Note: the PDK is modified. The flow below ran on ASAP7 with modified .lib files, in which the cells' delays, pin capacitances and power were randomly rescaled. The results are therefore not those of the original ASAP7. The other PDK files (.lef, .gds, wire RC) are unchanged.

===== src/rtl/uart_tx_arbiter_if.sv =====
// Bundle between the byte-stream requesters, the UART TX arbiter and the TX serializer.
// Valid/ready rule: a byte moves on a cycle with valid && ready; valid, data and last stay stable until it moves.
interface uart_tx_arbiter_if #(
    parameter int NUM_REQ = 2
);
    logic [NUM_REQ-1:0]   req_valid;
    logic [NUM_REQ*8-1:0] req_data;
    logic [NUM_REQ-1:0]   req_last;
    logic [NUM_REQ-1:0]   req_ready;
    logic                 tx_valid;
    logic [7:0]           tx_data;
    logic                 tx_ready;
    logic [2:0]           grant_id;
    logic                 busy;
    logic                 timeout;
    logic                 arb_state;  // debug view of the arbiter FSM: 0 = IDLE, 1 = LOCKED

    modport master (
        output req_valid, req_data, req_last, tx_ready,
        input  req_ready, tx_valid, tx_data, grant_id, busy, timeout, arb_state
    );

    modport slave (
        input  req_valid, req_data, req_last, tx_ready,
        output req_ready, tx_valid, tx_data, grant_id, busy, timeout, arb_state
    );
endinterface


===== src/rtl/uart_tx_arbiter.sv =====
// Round-robin, packet-locked arbiter sharing one UART TX serializer among NUM_REQ requesters.
// Optional stalled-grant revocation is built when UART_ARB_TIMEOUT_EN is defined.
module uart_tx_arbiter #(
    parameter int NUM_REQ = 2,
    parameter int TIMEOUT = 4096
) (
    input logic              clk,
    input logic              n_rst,
    uart_tx_arbiter_if.slave bus
);
    typedef enum logic {ST_IDLE = 1'b0, ST_LOCKED = 1'b1} state_e;

    state_e     state_q, state_d;
    logic [2:0] grant_q, grant_d;
    logic [2:0] rr_q, rr_d;
    logic       own_valid, own_last;
    logic [7:0] own_data;
    logic       xfer, expire;
    logic       hi_found, lo_found, pick_found;
    logic [2:0] hi_idx, lo_idx, pick_idx;

    always_comb begin
        own_valid = 1'b0;
        own_last  = 1'b0;
        own_data  = 8'h00;
        for (int i = 0; i < NUM_REQ; i++) begin
            if (grant_q == 3'(i)) begin
                own_valid = bus.req_valid[i];
                own_last  = bus.req_last[i];
                own_data  = bus.req_data[8*i +: 8];
            end
        end
    end

    // Round-robin pick: lowest requester at or above rr_q, else wrap to the lowest overall.
    always_comb begin
        hi_found = 1'b0;
        lo_found = 1'b0;
        hi_idx   = 3'd0;
        lo_idx   = 3'd0;
        for (int i = 0; i < NUM_REQ; i++) begin
            if (bus.req_valid[i] && !hi_found && (3'(i) >= rr_q)) begin
                hi_found = 1'b1;
                hi_idx   = 3'(i);
            end
            if (bus.req_valid[i] && !lo_found) begin
                lo_found = 1'b1;
                lo_idx   = 3'(i);
            end
        end
        pick_found = lo_found;
        pick_idx   = hi_found ? hi_idx : lo_idx;
    end

    assign xfer = (state_q == ST_LOCKED) && own_valid && bus.tx_ready;

`ifdef UART_ARB_TIMEOUT_EN
    localparam int CNT_W = ($clog2(TIMEOUT + 1) > 12) ? $clog2(TIMEOUT + 1) : 12;

    logic [CNT_W-1:0] cnt_q, cnt_d;

    // Counts only owner-silent cycles; a serializer stall keeps tx_valid high and freezes it.
    always_comb begin
        cnt_d  = cnt_q;
        expire = 1'b0;
        if (state_q != ST_LOCKED || xfer) begin
            cnt_d = '0;
        end else if (!own_valid) begin
            if (cnt_q == CNT_W'(TIMEOUT - 1)) begin
                expire = 1'b1;
                cnt_d  = '0;
            end else begin
                cnt_d = cnt_q + 1'b1;
            end
        end
    end

    always_ff @(posedge clk or negedge n_rst) begin
        if (!n_rst) cnt_q <= '0;
        else        cnt_q <= cnt_d;
    end
`else
    assign expire = 1'b0;

    // Revocation is absent in this build; TIMEOUT only sizes the optional counter.
    if (TIMEOUT < 2) begin : g_timeout_unused
    end
`endif

    always_ff @(posedge clk or negedge n_rst) begin
        if (!n_rst) begin
            state_q <= ST_IDLE;
            grant_q <= 3'd0;
            rr_q    <= 3'd0;
        end else begin
            state_q <= state_d;
            grant_q <= grant_d;
            rr_q    <= rr_d;
        end
    end

    always_comb begin
        state_d = state_q;
        grant_d = grant_q;
        rr_d    = rr_q;
        case (state_q)
            ST_IDLE: begin
                if (pick_found) begin
                    state_d = ST_LOCKED;
                    grant_d = pick_idx;
                end
            end
            ST_LOCKED: begin
                if ((xfer && own_last) || expire) begin
                    state_d = ST_IDLE;
                    rr_d    = (grant_q == 3'(NUM_REQ - 1)) ? 3'd0 : grant_q + 3'd1;
                end
            end
            default: state_d = ST_IDLE;
        endcase
    end

    always_comb begin
        bus.tx_valid  = (state_q == ST_LOCKED) && own_valid;
        bus.tx_data   = (state_q == ST_LOCKED) ? own_data : 8'h00;
        bus.req_ready = '0;
        for (int i = 0; i < NUM_REQ; i++) begin
            if ((state_q == ST_LOCKED) && (grant_q == 3'(i))) bus.req_ready[i] = bus.tx_ready;
        end
        bus.busy      = (state_q == ST_LOCKED);
        bus.grant_id  = grant_q;
        bus.timeout   = expire;
        bus.arb_state = state_q;
    end
endmodule


===== src/flat_wrapper.sv =====
// flat-port wrapper written by rule: the top's interface ports become plain ports
module uart_tx_arbiter_flat 
#(
    parameter int NUM_REQ = 2,
    parameter int TIMEOUT = 4096
)
  (clk, n_rst, bus_req_valid, bus_req_data, bus_req_last, bus_tx_ready, bus_req_ready, bus_tx_valid, bus_tx_data, bus_grant_id, bus_busy, bus_timeout, bus_arb_state);
  uart_tx_arbiter_if #(.NUM_REQ(NUM_REQ)) bus_i ();
  input logic clk;
  input logic n_rst;
  input wire logic [$bits(bus_i.req_valid)-1:0] bus_req_valid;
  input wire logic [$bits(bus_i.req_data)-1:0] bus_req_data;
  input wire logic [$bits(bus_i.req_last)-1:0] bus_req_last;
  input wire logic [$bits(bus_i.tx_ready)-1:0] bus_tx_ready;
  output wire logic [$bits(bus_i.req_ready)-1:0] bus_req_ready;
  output wire logic [$bits(bus_i.tx_valid)-1:0] bus_tx_valid;
  output wire logic [$bits(bus_i.tx_data)-1:0] bus_tx_data;
  output wire logic [$bits(bus_i.grant_id)-1:0] bus_grant_id;
  output wire logic [$bits(bus_i.busy)-1:0] bus_busy;
  output wire logic [$bits(bus_i.timeout)-1:0] bus_timeout;
  output wire logic [$bits(bus_i.arb_state)-1:0] bus_arb_state;
  assign bus_i.req_valid = bus_req_valid;
  assign bus_i.req_data = bus_req_data;
  assign bus_i.req_last = bus_req_last;
  assign bus_i.tx_ready = bus_tx_ready;
  assign bus_req_ready = bus_i.req_ready;
  assign bus_tx_valid = bus_i.tx_valid;
  assign bus_tx_data = bus_i.tx_data;
  assign bus_grant_id = bus_i.grant_id;
  assign bus_busy = bus_i.busy;
  assign bus_timeout = bus_i.timeout;
  assign bus_arb_state = bus_i.arb_state;
  uart_tx_arbiter #(.NUM_REQ(NUM_REQ), .TIMEOUT(TIMEOUT)) u_core (.clk(clk), .n_rst(n_rst), .bus(bus_i));
endmodule

===== config.mk =====
export PLATFORM = asap7
export DESIGN_NAME = uart_tx_arbiter_flat
export DESIGN_NICKNAME = d
export VERILOG_FILES = /design/src/rtl/uart_tx_arbiter_if.sv /design/src/rtl/uart_tx_arbiter.sv /design/src/flat_wrapper.sv
export SDC_FILE = /design/constraint.sdc
export NUM_CORES = 1
export LEC_CHECK = 0
export ABC_AREA = 1
export BUFFER_PORTS_ARGS = -buffer_cell BUFx4_ASAP7_75t_R
export CAP_MARGIN = 15
export CORE_AREA = 1 1 5.1 5.3
export CORNER = WC
export CTS_CLUSTER_DIAMETER = 15
export DETAILED_ROUTE_END_ITERATION = 8
export DIE_AREA = 0 0 6.1 6.3
export PLACE_DENSITY = 0.85
export SYNTH_ARGS = -nofsm -noshare
export SYNTH_HDL_FRONTEND = slang
export SYNTH_SLANG_ARGS = --single-unit
export TNS_END_PERCENT = 100
export WC_NLDM_LIB_FILES = /design/modified/asap7sc7p5t_AO_RVT_SS_nldm_211120.lib /design/modified/asap7sc7p5t_INVBUF_RVT_SS_nldm_220122.lib /design/modified/asap7sc7p5t_OA_RVT_SS_nldm_211120.lib /design/modified/asap7sc7p5t_SIMPLE_RVT_SS_nldm_211120.lib /design/modified/asap7sc7p5t_SEQ_RVT_SS_nldm_220123.lib

===== constraint.sdc =====
# times in ps, capacitances in fF
create_clock -name clk -period 1330 [get_ports clk]
set_input_delay 133 -clock clk [delete_from_list [all_inputs] [get_ports clk]]
set_output_delay 133 -clock clk [all_outputs]
set_load 2 [all_outputs]

===== asap7_excerpts/config.mk =====
# Some lines of asap7/config.mk
# The design's config.mk overrides what is set with ?=.
export DONT_USE_CELLS          = *x1p*_ASAP7* *xp*_ASAP7*
export DONT_USE_CELLS          += SDF* ICG*
export MIN_ROUTING_LAYER       ?= M2
export MIN_CLK_ROUTING_LAYER   ?= M4
export MAX_ROUTING_LAYER       ?= M7

===== asap7_excerpts/tech.lef =====
# Some lines of asap7/lef/asap7_tech_1x_201209.lef
LAYER M1
  TYPE ROUTING ;
  DIRECTION VERTICAL ;
  PITCH 0.036 ;
  WIDTH 0.018 ;
END M1
LAYER M2
  TYPE ROUTING ;
  DIRECTION HORIZONTAL ;
  WIDTH 0.018 ;
  PITCH 0.045 0.036 ;
END M2
LAYER M3
  TYPE ROUTING ;
  DIRECTION VERTICAL ;
  PITCH 0.036 ;
  WIDTH 0.018 ;
END M3
LAYER M4
  TYPE ROUTING ;
  DIRECTION HORIZONTAL ;
  PITCH 0.048 ;
  WIDTH 0.024 ;
END M4
LAYER M5
  TYPE ROUTING ;
  DIRECTION VERTICAL ;
  PITCH 0.048 ;
  WIDTH 0.024 ;
END M5
LAYER M6
  TYPE ROUTING ;
  DIRECTION HORIZONTAL ;
  PITCH 0.064 ;
  WIDTH 0.032 ;
END M6
LAYER M7
  TYPE ROUTING ;
  DIRECTION VERTICAL ;
  PITCH 0.064 ;
  WIDTH 0.032 ;
  TYPE ROUTING ;
  DIRECTION VERTICAL ;
END M7
# Some lines of asap7/lef/asap7sc7p5t_28_R_1x_220121a.lef
SITE asap7sc7p5t
  CLASS CORE ;
  SIZE 0.054 BY 0.270 ;
END asap7sc7p5t

===== asap7_excerpts/setRC.tcl =====
# Some lines of asap7/setRC.tcl
# kohm/um and fF/um, for estimates until the routed wires are extracted.
set_layer_rc -layer M2 -resistance 4.62311E-02 -capacitance 1.84542E-01
set_layer_rc -layer M3 -resistance 3.63251E-02 -capacitance 1.53955E-01
set_layer_rc -layer M4 -resistance 2.03083E-02 -capacitance 1.89434E-01
set_layer_rc -layer M5 -resistance 1.93005E-02 -capacitance 1.71593E-01
set_layer_rc -layer M6 -resistance 1.18619E-02 -capacitance 1.76146E-01
set_layer_rc -layer M7 -resistance 1.25311E-02 -capacitance 1.47030E-01
set_wire_rc -signal -resistance 3.23151E-02 -capacitance 1.73323E-01
set_wire_rc -clock -resistance 5.13971E-02 -capacitance 1.44549E-01

===== asap7_excerpts/modified/cells.lib =====
/* modified .lib: these are not the original PDK's values */
/* An excerpt, not the whole library; the values are the modified ones that the flow read. Cells:
   for some kinds of gate, the type with the most total area after synthesis. Some cells of the
   worst setup path after layout are included. Delay tables are given for some arcs of that path,
   cut to the rows and columns near its slews and loads. Where several tables fit an arc's edges,
   the slowest sets its delay; tables that set no delay on this path are left out. Further tables
   are examples, with their first few index points only. Units and nominal conditions, the same in
   each file, are given once. Other cells, attributes and tables are omitted. */
/* /design/modified/asap7sc7p5t_AO_RVT_SS_nldm_211120.lib (modified) */
library (asap7sc7p5t_AO_RVT_SS_nldm_211120) {
  delay_model : table_lookup;
  capacitive_load_unit (1,ff);
  leakage_power_unit : "1pW";
  time_unit : "1ps";
  voltage_unit : "1V";
  nom_voltage : 0.63;
  lu_table_template (delay_template_7x7_x1) {
    variable_1 : input_net_transition;
    variable_2 : total_output_net_capacitance;
  }
  cell (AO21x1_ASAP7_75t_R) {
    area : 0.08748;
    leakage_power () {
      value : 2201.89;
    }
    pin (Y) {
      direction : output;
      function : "(A1 * A2) + (B)";
      timing () {
        related_pin : "A1";
        timing_sense : positive_unate;
        timing_type : combinational;
        cell_rise (delay_template_7x7_x1) {
          index_1 ("5, 10");
          index_2 ("0.72, 1.44, 2.88");
          values ( \
            "47.0984, 57.1206, 75.5854", \
            "49.5085, 59.5367, 77.9988" \
          );
        }
      }
    }
    pin (A1) {
      direction : input;
      capacitance : 0.509361;
    }
    pin (A2) {
      direction : input;
      capacitance : 0.522969;
    }
    pin (B) {
      direction : input;
      capacitance : 0.52385;
    }
  }
}
/* /design/modified/asap7sc7p5t_INVBUF_RVT_SS_nldm_220122.lib (modified) */
library (asap7sc7p5t_INVBUF_RVT_SS_nldm_211120) {
  lu_table_template (delay_template_7x7_x1) {
    variable_1 : input_net_transition;
    variable_2 : total_output_net_capacitance;
  }
  power_lut_template (power_template_7x7_x1) {
    variable_1 : input_transition_time;
    variable_2 : total_output_net_capacitance;
  }
  cell (BUFx2_ASAP7_75t_R) {
    area : 0.0729;
    leakage_power () {
      value : 3243.75;
    }
    pin (Y) {
      direction : output;
      function : "A";
    }
    pin (A) {
      direction : input;
      capacitance : 0.471045;
    }
  }
  cell (BUFx4_ASAP7_75t_R) {
    area : 0.10206;
    pin (Y) {
      direction : output;
      function : "A";
      timing () {
        related_pin : "A";
        timing_sense : positive_unate;
        timing_type : combinational;
        cell_rise (delay_template_7x7_x1) {
          index_1 ("10, 20");
          index_2 ("2.88, 5.76");
          values ( \
            "43.7014, 51.1318", \
            "48.2087, 55.6217" \
          );
        }
      }
    }
    pin (A) {
      direction : input;
      capacitance : 0.475588;
    }
  }
  cell (INVx1_ASAP7_75t_R) {
    area : 0.04374;
    leakage_power () {
      value : 813.232;
    }
    pin (Y) {
      direction : output;
      function : "!A";
      internal_power () {
        related_pin : "A";
        rise_power (power_template_7x7_x1) {
          index_1 ("5, 10");
          index_2 ("0.72, 1.44, 2.88");
          values ( \
            "0.14957, 0.151879, 0.153521", \
            "0.145295, 0.148586, 0.150521" \
          );
        }
      }
    }
    pin (A) {
      direction : input;
      capacitance : 0.405136;
    }
  }
  cell (INVx2_ASAP7_75t_R) {
    area : 0.05832;
    pin (Y) {
      direction : output;
      function : "!A";
      timing () {
        related_pin : "A";
        timing_sense : negative_unate;
        timing_type : combinational;
        cell_rise (delay_template_7x7_x1) {
          index_1 ("20, 40");
          index_2 ("1.44, 2.88");
          values ( \
            "16.0173, 21.5215", \
            "21.2052, 28.9076" \
          );
        }
      }
    }
    pin (A) {
      direction : input;
      capacitance : 0.776552;
    }
  }
  cell (INVx3_ASAP7_75t_R) {
    area : 0.0729;
    pin (Y) {
      direction : output;
      function : "!A";
      timing () {
        related_pin : "A";
        timing_sense : negative_unate;
        timing_type : combinational;
        cell_rise (delay_template_7x7_x1) {
          index_1 ("80, 160");
          index_2 ("5.76, 11.52");
          values ( \
            "44.9899, 63.2587", \
            "60.1909, 85.7992" \
          );
        }
      }
    }
    pin (A) {
      direction : input;
      capacitance : 1.14952;
    }
  }
}
/* /design/modified/asap7sc7p5t_OA_RVT_SS_nldm_211120.lib (modified) */
library (asap7sc7p5t_OA_RVT_SS_nldm_211120) {
  lu_table_template (delay_template_7x7_x1) {
    variable_1 : input_net_transition;
    variable_2 : total_output_net_capacitance;
  }
  power_lut_template (power_template_7x7_x1) {
    variable_1 : input_transition_time;
    variable_2 : total_output_net_capacitance;
  }
  cell (OA22x2_ASAP7_75t_R) {
    area : 0.1458;
    leakage_power () {
      value : 3808.23;
    }
    pin (Y) {
      direction : output;
      function : "(A1 * B1) + (A1 * B2) + (A2 * B1) + (A2 * B2)";
      timing () {
        related_pin : "B2";
        timing_sense : positive_unate;
        timing_type : combinational;
        when : "(A1 * !A2 * !B1)";
        cell_fall (delay_template_7x7_x1) {
          index_1 ("40, 80");
          index_2 ("1.44, 2.88");
          values ( \
            "60.8903, 67.51", \
            "74.4065, 81.4006" \
          );
        }
      }
      internal_power () {
        related_pin : "B2";
        when : "(!A1 * A2 * !B1)";
        rise_power (power_template_7x7_x1) {
          index_1 ("5, 10");
          index_2 ("1.44, 2.88");
          values ( \
            "0.231965, 0.24198", \
            "0.228991, 0.238601" \
          );
        }
      }
    }
    pin (A1) {
      direction : input;
      capacitance : 0.429683;
    }
    pin (A2) {
      direction : input;
      capacitance : 0.46211;
    }
    pin (B1) {
      direction : input;
      capacitance : 0.391637;
    }
    pin (B2) {
      direction : input;
      capacitance : 0.436339;
    }
  }
}
/* /design/modified/asap7sc7p5t_SIMPLE_RVT_SS_nldm_211120.lib (modified) */
library (asap7sc7p5t_SIMPLE_RVT_SS_nldm_211120) {
  lu_table_template (delay_template_7x7_x1) {
    variable_1 : input_net_transition;
    variable_2 : total_output_net_capacitance;
  }
  cell (AND3x1_ASAP7_75t_R) {
    area : 0.08748;
    leakage_power () {
      value : 1673.66;
    }
    pin (Y) {
      direction : output;
      function : "(A * B * C)";
      timing () {
        related_pin : "A";
        timing_sense : positive_unate;
        timing_type : combinational;
        cell_rise (delay_template_7x7_x1) {
          index_1 ("5, 10, 20");
          index_2 ("0.72, 1.44, 2.88");
          values ( \
            "34.952, 41.3103, 52.341", \
            "36.2714, 42.5922, 53.6544", \
            "39.2956, 45.635, 56.6894" \
          );
        }
      }
    }
    pin (A) {
      direction : input;
      capacitance : 0.537695;
    }
    pin (B) {
      direction : input;
      capacitance : 0.50091;
    }
    pin (C) {
      direction : input;
      capacitance : 0.500136;
    }
  }
  cell (NAND2x2_ASAP7_75t_R) {
    area : 0.1458;
    leakage_power () {
      value : 2998.49;
    }
    pin (Y) {
      direction : output;
      function : "(!A) + (!B)";
      timing () {
        related_pin : "B";
        timing_sense : negative_unate;
        timing_type : combinational;
        cell_fall (delay_template_7x7_x1) {
          index_1 ("80, 160");
          index_2 ("2.88, 5.76");
          values ( \
            "43.5049, 59.2477", \
            "55.8908, 77.9449" \
          );
        }
      }
    }
    pin (A) {
      direction : input;
      capacitance : 1.50462;
    }
    pin (B) {
      direction : input;
      capacitance : 1.6052;
    }
  }
  cell (NOR2x2_ASAP7_75t_R) {
    area : 0.1458;
    leakage_power () {
      value : 2840.31;
    }
    pin (Y) {
      direction : output;
      function : "(!A * !B)";
      timing () {
        related_pin : "A";
        timing_sense : negative_unate;
        timing_type : combinational;
        cell_rise (delay_template_7x7_x1) {
          index_1 ("5, 10");
          index_2 ("1.44, 2.88, 5.76");
          values ( \
            "23.7575, 31.7949, 47.6643", \
            "26.5193, 34.6126, 50.5413" \
          );
        }
      }
    }
    pin (A) {
      direction : input;
      capacitance : 1.30329;
    }
    pin (B) {
      direction : input;
      capacitance : 1.3876;
    }
  }
  cell (OR2x2_ASAP7_75t_R) {
    area : 0.08748;
    leakage_power () {
      value : 3655.98;
    }
    pin (Y) {
      direction : output;
      function : "(A) + (B)";
      timing () {
        related_pin : "A";
        timing_sense : positive_unate;
        timing_type : combinational;
        cell_rise (delay_template_7x7_x1) {
          index_1 ("5, 10");
          index_2 ("1.44, 2.88, 5.76");
          values ( \
            "29.6853, 35.7235, 46.6523", \
            "31.8282, 37.8607, 48.8238" \
          );
        }
      }
    }
    pin (A) {
      direction : input;
      capacitance : 0.335854;
    }
    pin (B) {
      direction : input;
      capacitance : 0.345643;
    }
  }
  cell (TIEHIx1_ASAP7_75t_R) {
    area : 0.04374;
    leakage_power () {
      value : 2.2119;
    }
    pin (H) {
      direction : output;
      function : "1";
    }
  }
}
/* /design/modified/asap7sc7p5t_SEQ_RVT_SS_nldm_220123.lib (modified) */
library (asap7sc7p5t_SEQ_RVT_SS_nldm_220123) {
  lu_table_template (delay_template_7x7) {
    variable_1 : input_net_transition;
    variable_2 : total_output_net_capacitance;
  }
  power_lut_template (passive_power_template_7x1) {
    variable_1 : input_transition_time;
  }
  cell (DFFASRHQNx1_ASAP7_75t_R) {
    area : 0.37908;
    leakage_power () {
      value : 8088.87;
    }
    pin (QN) {
      direction : output;
      function : "IQN";
      timing () {
        related_pin : "CLK";
        timing_sense : non_unate;
        timing_type : rising_edge;
        cell_fall (delay_template_7x7) {
          index_1 ("5, 10, 20, 40");
          index_2 ("0.72, 1.44, 2.88");
          values ( \
            "159.887, 178.5, 206.749", \
            "163.533, 182.188, 210.442", \
            "170.899, 189.507, 217.772", \
            "184.641, 203.247, 231.531" \
          );
        }
      }
    }
    pin (CLK) {
      direction : input;
      capacitance : 0.299448;
      internal_power () {
        when : "(!D * !RESETN * !SETN * !QN)";
        rise_power (passive_power_template_7x1) {
          index_1 ("5, 10, 20");
          values ( \
            "0.280194, 0.278119, 0.274832" \
          );
        }
      }
    }
    pin (D) {
      direction : input;
      capacitance : 0.36419;
    }
    pin (RESETN) {
      direction : input;
      capacitance : 0.485777;
    }
    pin (SETN) {
      direction : input;
      capacitance : 0.708223;
    }
    ff (IQN,IQNN) {
      clear : "!SETN";
      clocked_on : "CLK";
      next_state : "!D";
      preset : "!RESETN";
    }
  }
}

The following results are with the modified .lib, not the original.
# Word level (Yosys, flattened, before mapping)
# Cells that the tools add are included.
# classes
n_addsub	1
order_cmp	2
n_eq_ne	1
mux	20
bitwise_logic	1
reduce_logical	14
# op_table
operator	count
two-way mux 8 bit	3
two-way mux 1 bit	15
logical AND 1 bit	9
greater-or-equal comparator 1 x 3 -> 1 bit (first input constant)	2
AND reduction 2 bit	2
adder 3 x 1 -> 3 bit (second input constant)	1
== test 3 x 1 -> 1 bit (second input constant)	1
zero test 3 bit	1
two-way mux 3 bit	1
zero test 1 bit	2
case mux 1 bit (2 select lines)	1
inverter 1 bit	1
# word_totals
register_bits	7
inputBits	23
out_inout_bits	17
wordCells	42

# Logic depth before layout (Yosys ltp)
# depth
word_depth	8
mapped_depth	6
ltp_nobuf	6

# Worst setup path after synthesis
# Ideal clock, no wire load.
# synth_timing
path_type	reg2out
start	reg u_core.state_q, in the netlist u_core.bus.arb_state
end	out bus_tx_data[0]
arrival_ps	378.4
required_time_ps	1197.0
setup_slack_ps	818.6
path_stages_with_launch	5
path_buffers	0
path_cell_list	DFFASRHQNx1 > INVx3 > NAND2x2 > OA22x2 > INVx2
# synth_via
elab_chain_cells	1
# synth_lines
element	line_no	rtl
start: declaration	uart_tx_arbiter.sv:13	state_e state_q, state_d;
start signal: assignment	uart_tx_arbiter.sv:96	state_q <= state_d;
two-way mux 8 bit	uart_tx_arbiter.sv:125	bus.tx_data = (state_q == ST_LOCKED) ? own_data : 8'h00;
end: declaration	flat_wrapper.sv:17	output wire logic [$bits(bus_i.tx_data)-1:0] bus_tx_data;
# Every way passes these cells.

# Worst setup path after layout
# layout_timing
start	reg u_core.state_q, in the netlist u_core.bus.arb_state
end	out bus_tx_data[4]
# Same word-level chain as after synthesis.

# The excerpt's cells in the synthesized netlist
# synth_cells_by_type
cell_type	count	total_area_um2
OA22x2	8	1.166
DFFASRHQNx1	3	1.137
INVx1	21	0.919
INVx2	9	0.525
AND3x1	4	0.350
BUFx2	4	0.292
NAND2x2	2	0.292
NOR2x2	1	0.146
AO21x1	1	0.087
OR2x2	1	0.087
INVx3	1	0.073
TIEHIx1	1	0.044
other types (9)	15	1.852
all cells	71	6.969

# Slew, load and delay along the final worst setup path
# Extracted parasitics: loads include the wires, and delays are computed at the effective capacitance, not at the whole load.
# layout_launch
path_type	reg2out
launch_clock_arrival_ps	61.2
# layout_path_arcs
cell_type	pins	edge_in_out	input_wire_delay_ps	in_slew_ps	load_cap_fF	cell_delay_ps	t_out_ps
DFFASRHQNx1	CLK -> QN	rise -> fall	0.0	14.8	2.28	202.1	263.4
INVx3	A -> Y	fall -> rise	0.1	108.3	9.03	61.8	325.3
NAND2x2	B -> Y	rise -> fall	1.0	80.8	4.64	53.1	379.4
OA22x2	B2 -> Y	fall -> fall	0.4	64.5	0.97	66.9	446.7
INVx2	A -> Y	fall -> rise	0.1	20.8	0.51	12.6	459.4
BUFx4	A -> Y	rise -> rise	0.0	11.3	2.58	43.4	502.9
# layout_capture
arrival_ps	503.2
required_time_ps	1197.0
setup_slack_ps	693.8

The following results are with the modified .lib, not the original.
==> results.txt <==
- Number of buffer cells added on primary ports: 36
- Counting buffers and inverters, the worst setup path is 5 cells deep.
- The number of gates resized after CTS was 0.
- Max-cap check violation count: 0
- Final count of negative-setup-slack endpoints: 0
- Endpoint of the worst register-to-register path: u_core.bus.arb_state
- Layout cell share with drive strength beyond 1: 0.595
- After synthesis the netlist holds a flip-flop and latch count of 3.
- At the later pin of the worst-skew pair, clock insertion delay measures a little over 60 ps.
* Maximum number of pins on one net before global-route repair: 12
* Worst hold path type: primary input to asynchronous set/reset pin
* Synthesized-area fraction occupied by ao, oa, aoi and oai cells: 0.301
- Leakage component of the power: 0.210 uW
* H-Tree Level Count: 1
* Number of nets with antenna violations after detailed routing: 0
- The cell family contributing the most delay on the critical path is flip-flops.
- The clock arrives with 2.04 ps of skew.
- Highest attainable clock frequency: 1570 MHz
- Synthesized-area fraction occupied by xor and xnor cells: 0
- Routability-driven placement finished with a final weighted congestion of 0.500.
* Critical Path, Cell by Cell: INVx3, NAND2x2, OA22x2, INVx2, BUFx4
- Status: finished, final reports clean
* Post-synth top area share: 0.167
- Top cell type by total area after synthesis: OA22x2_ASAP7_75t_R
* Number of buffers inserted by hold repair at cts: 0
- In the finished design, the share of the clock period the worst path needs comes to 0.478.
* Portion of the post-synthesis area used by sequential elements: 0.163
- The filler cells instantiated in the layout total 98.
* Overall Power: 43.9 uW
* CTS buffer count: 3
- Core area: 16.4 sq um
* Max Root-Sink Buffers: 2
* Share of synthesized cell area in and, or, nand and nor gates: 0.205
- Across all layers, the routed design uses 644 vias.
* Hold slack: 38.0 ps
- The largest individual stage delay along the critical path comes from the cell DFFASRHQNx1_ASAP7_75t_R.
* Synth unique cells: 21
- Using the TritonRoute via totals, the vias-per-cell ratio works out to 4.57.
- The die covers 38.4 sq um.
- After detailed routing, the number of remaining DRC violations is 0.
- The number of global-route vias before repair was 667.
- Setup repair after global routing left no endpoint under its margin.
- The area growth from synthesis to layout is 64.9%.
- In this run the vertical extent of the chip is 6.30 microns.
- For the worst setup path, the data required time is about 1200 ps.
- Number of cell instances on the worst register-to-register path: 6
- Critical path type: register to primary output
* Number of top-level pins: 40
* Worst-Margin Slew: 108 ps
* Most common library cell in the layout ignoring fill and taps: BUFx4_ASAP7_75t_R
* Final routed wirelength across all metal layers: 159 microns
- The clock drives 3 sinks.
- Wire segments on M4 add up to 35 microns in the final route.
- Post-DP HPWL: roughly 150 microns
* Initial Util: 0.425
* Minimum clock period after layout: 636 ps
- Average size of a mapped cell: between 0.09 and 0.1 sq um
- In the detailed route, the total length drawn on M3 is 67 microns.
- Max IR drop VDD: 1.05 mV
- For the final routed database, the setup TNS stands at 0 ps.
- For this run, the total global-route usage over all layers was measured as 0.0562.
- Yosys warnings: 1
* Global-route wire length before repair: 274 microns
- Final core area utilization: 0.700
- The final-report max-slew violation count is 0.
* Buf+Inv Stages, Crit Path: 3
* ANT cells: 0
- The detailed router put a total of 44 microns of wire on M2.
- Clock tree from TritonCTS: built
* Root buffer selected by CTS: BUFx2_ASAP7_75t_R
- Netlist Area Pre-Place: between 6 and 7 sq um
* Adder-Cell Fraction of Synth Area: 0
* Commonest non-fill, non-tap cells in the layout: 36 x BUFx4_ASAP7_75t_R, 22 x INVx1_ASAP7_75t_R, 9 x INVx2_ASAP7_75t_R
- The setup check on the worst reg-to-reg path leaves a slack of 880 ps.
- CP Max Fanout: 11
* Slowest Stage Delay on Critical Path: roughly 200 ps
* GRT overflow: 0
- The net count of the finished layout is roughly 140.
- After the first detailed-routing iteration, the DRC count stood at 18.
- Dividing the detail-routed wire length by the instance count gives 1.13 microns.
- Data arrives at the worst endpoint at 503 ps.
- Row generation in the floorplan step produced 15 rows.
- Final Hold Fails: 0
* Worst slew margin: 0.662
* PwrDens: 3820 nW/um^2
- Pre-Repair DR Iteration Count: 2
- Dominant combinational cell family by area after synthesis: buffers and inverters
- By area the synthesized netlist is led by OA22x2_ASAP7_75t_R 17%, DFFASRHQNx1_ASAP7_75t_R 16%, INVx1_ASAP7_75t_R 13%.
* Mapped Cells: 71
* Die width: 6.10 microns
- Reg-to-reg startpoint: u_core.bus.grant_id[0]
- Clock transition at the registers of the reported paths: 15 ps
- In this run the post-CTS setup repair buffer count came out at 0.
- Type of destination of the critical path: primary output
- The worst setup path is launched from a register.
[kinds of logic after synthesis]
family,Yosys count
compound gates,16
buf+inv,37
flops,3
other cells,2
simple gates,13
[metrics by stage]
step	cells	area [sq um]	setup WS [ps]
after floorplan	75	7.14	819
after CTS	141	11.5	694
after detailed placement	137	11.2	767
final	141	11.5	694
after global placement	137	11.2	774
after global routing	141	11.5	675
[report_power, final]
part	total, uW	leakage [uW]	switching (uW)	internal (uW)
Clock	3.58	0.00527	0.854	2.72
Sequential	4.91	0.0153	0.410	4.48
Combinational	35.4	0.189	12.3	22.9
[how the worst max path moves through the flow]
stage                           to  slack (ps)            startpoint
finish              bus_tx_data[4]         694  u_core.bus.arb_state
detailed placement  bus_tx_data[4]         767  u_core.bus.arb_state
global route        bus_tx_data[6]         675  u_core.bus.arb_state
CTS                 bus_tx_data[4]         694  u_core.bus.arb_state
floorplan           bus_tx_data[0]         819  u_core.bus.arb_state
global placement    bus_tx_data[5]         774  u_core.bus.arb_state
[area by class of cell]
class | instances | area, sq um | share of cell area
Multi-Input combinational cell | 29 | 3.53 | 0.307
Clock inverter | 1 | 0.0437 | 0.00381
Inverter | 32 | 1.66 | 0.145
Tap cell | 30 | 0.875 | 0.0761
Tie cell | 6 | 0.262 | 0.0228
Clock buffer | 3 | 0.219 | 0.0190
Timing Repair Buffer | 37 | 3.76 | 0.327
Sequential cell | 3 | 1.14 | 0.0990
[cell usage after synthesis]
cell type	count
INVx1_ASAP7_75t_R	21
INVx2_ASAP7_75t_R	9
OA22x2_ASAP7_75t_R	8
OAI21x1_ASAP7_75t_R	6
AND3x1_ASAP7_75t_R	4
BUFx2_ASAP7_75t_R	4
DFFASRHQNx1_ASAP7_75t_R	3
AND2x4_ASAP7_75t_R	2
NAND2x2_ASAP7_75t_R	2
AND2x2_ASAP7_75t_R	1
AO21x1_ASAP7_75t_R	1
BUFx12f_ASAP7_75t_R	1
INVx3_ASAP7_75t_R	1
INVx8_ASAP7_75t_R	1
NAND2x1_ASAP7_75t_R	1
NOR2x2_ASAP7_75t_R	1
OAI22x1_ASAP7_75t_R	1
OR2x2_ASAP7_75t_R	1
OR3x1_ASAP7_75t_R	1
TIEHIx1_ASAP7_75t_R	1
TIELOx1_ASAP7_75t_R	1
[state kept, by name (all words and copies together) (netlist names)]
| register | cells |
|---|---|
| u_core.rr_q | 1 |
| u_core.bus.grant_id | 1 |
| u_core.bus.arb_state | 1 |
[worst register-to-register path, stage by stage (launching register included)]
cell	delay, ps
DFFASRHQNx1_ASAP7_75t_R	164
BUFx3_ASAP7_75t_R	73
OAI21x1_ASAP7_75t_R	43
NOR2x2_ASAP7_75t_R	44
OAI21x1_ASAP7_75t_R	27
NAND2x1_ASAP7_75t_R	28
INVx2_ASAP7_75t_R	14
[metal layers]
layer / GRT usage / share of wire / vias to the layer above
M4: 0.0573 / 0.22 / 19
M5: 0.0381 / 0.075 / 0
M2: 0.0900 / 0.28 / 295
M7: 0 / 0 / -
M1: - / - / 277
M6: 0 / 0 / 0
M3: 0.0968 / 0.42 / 53
Power figures use the tool's default switching activity.
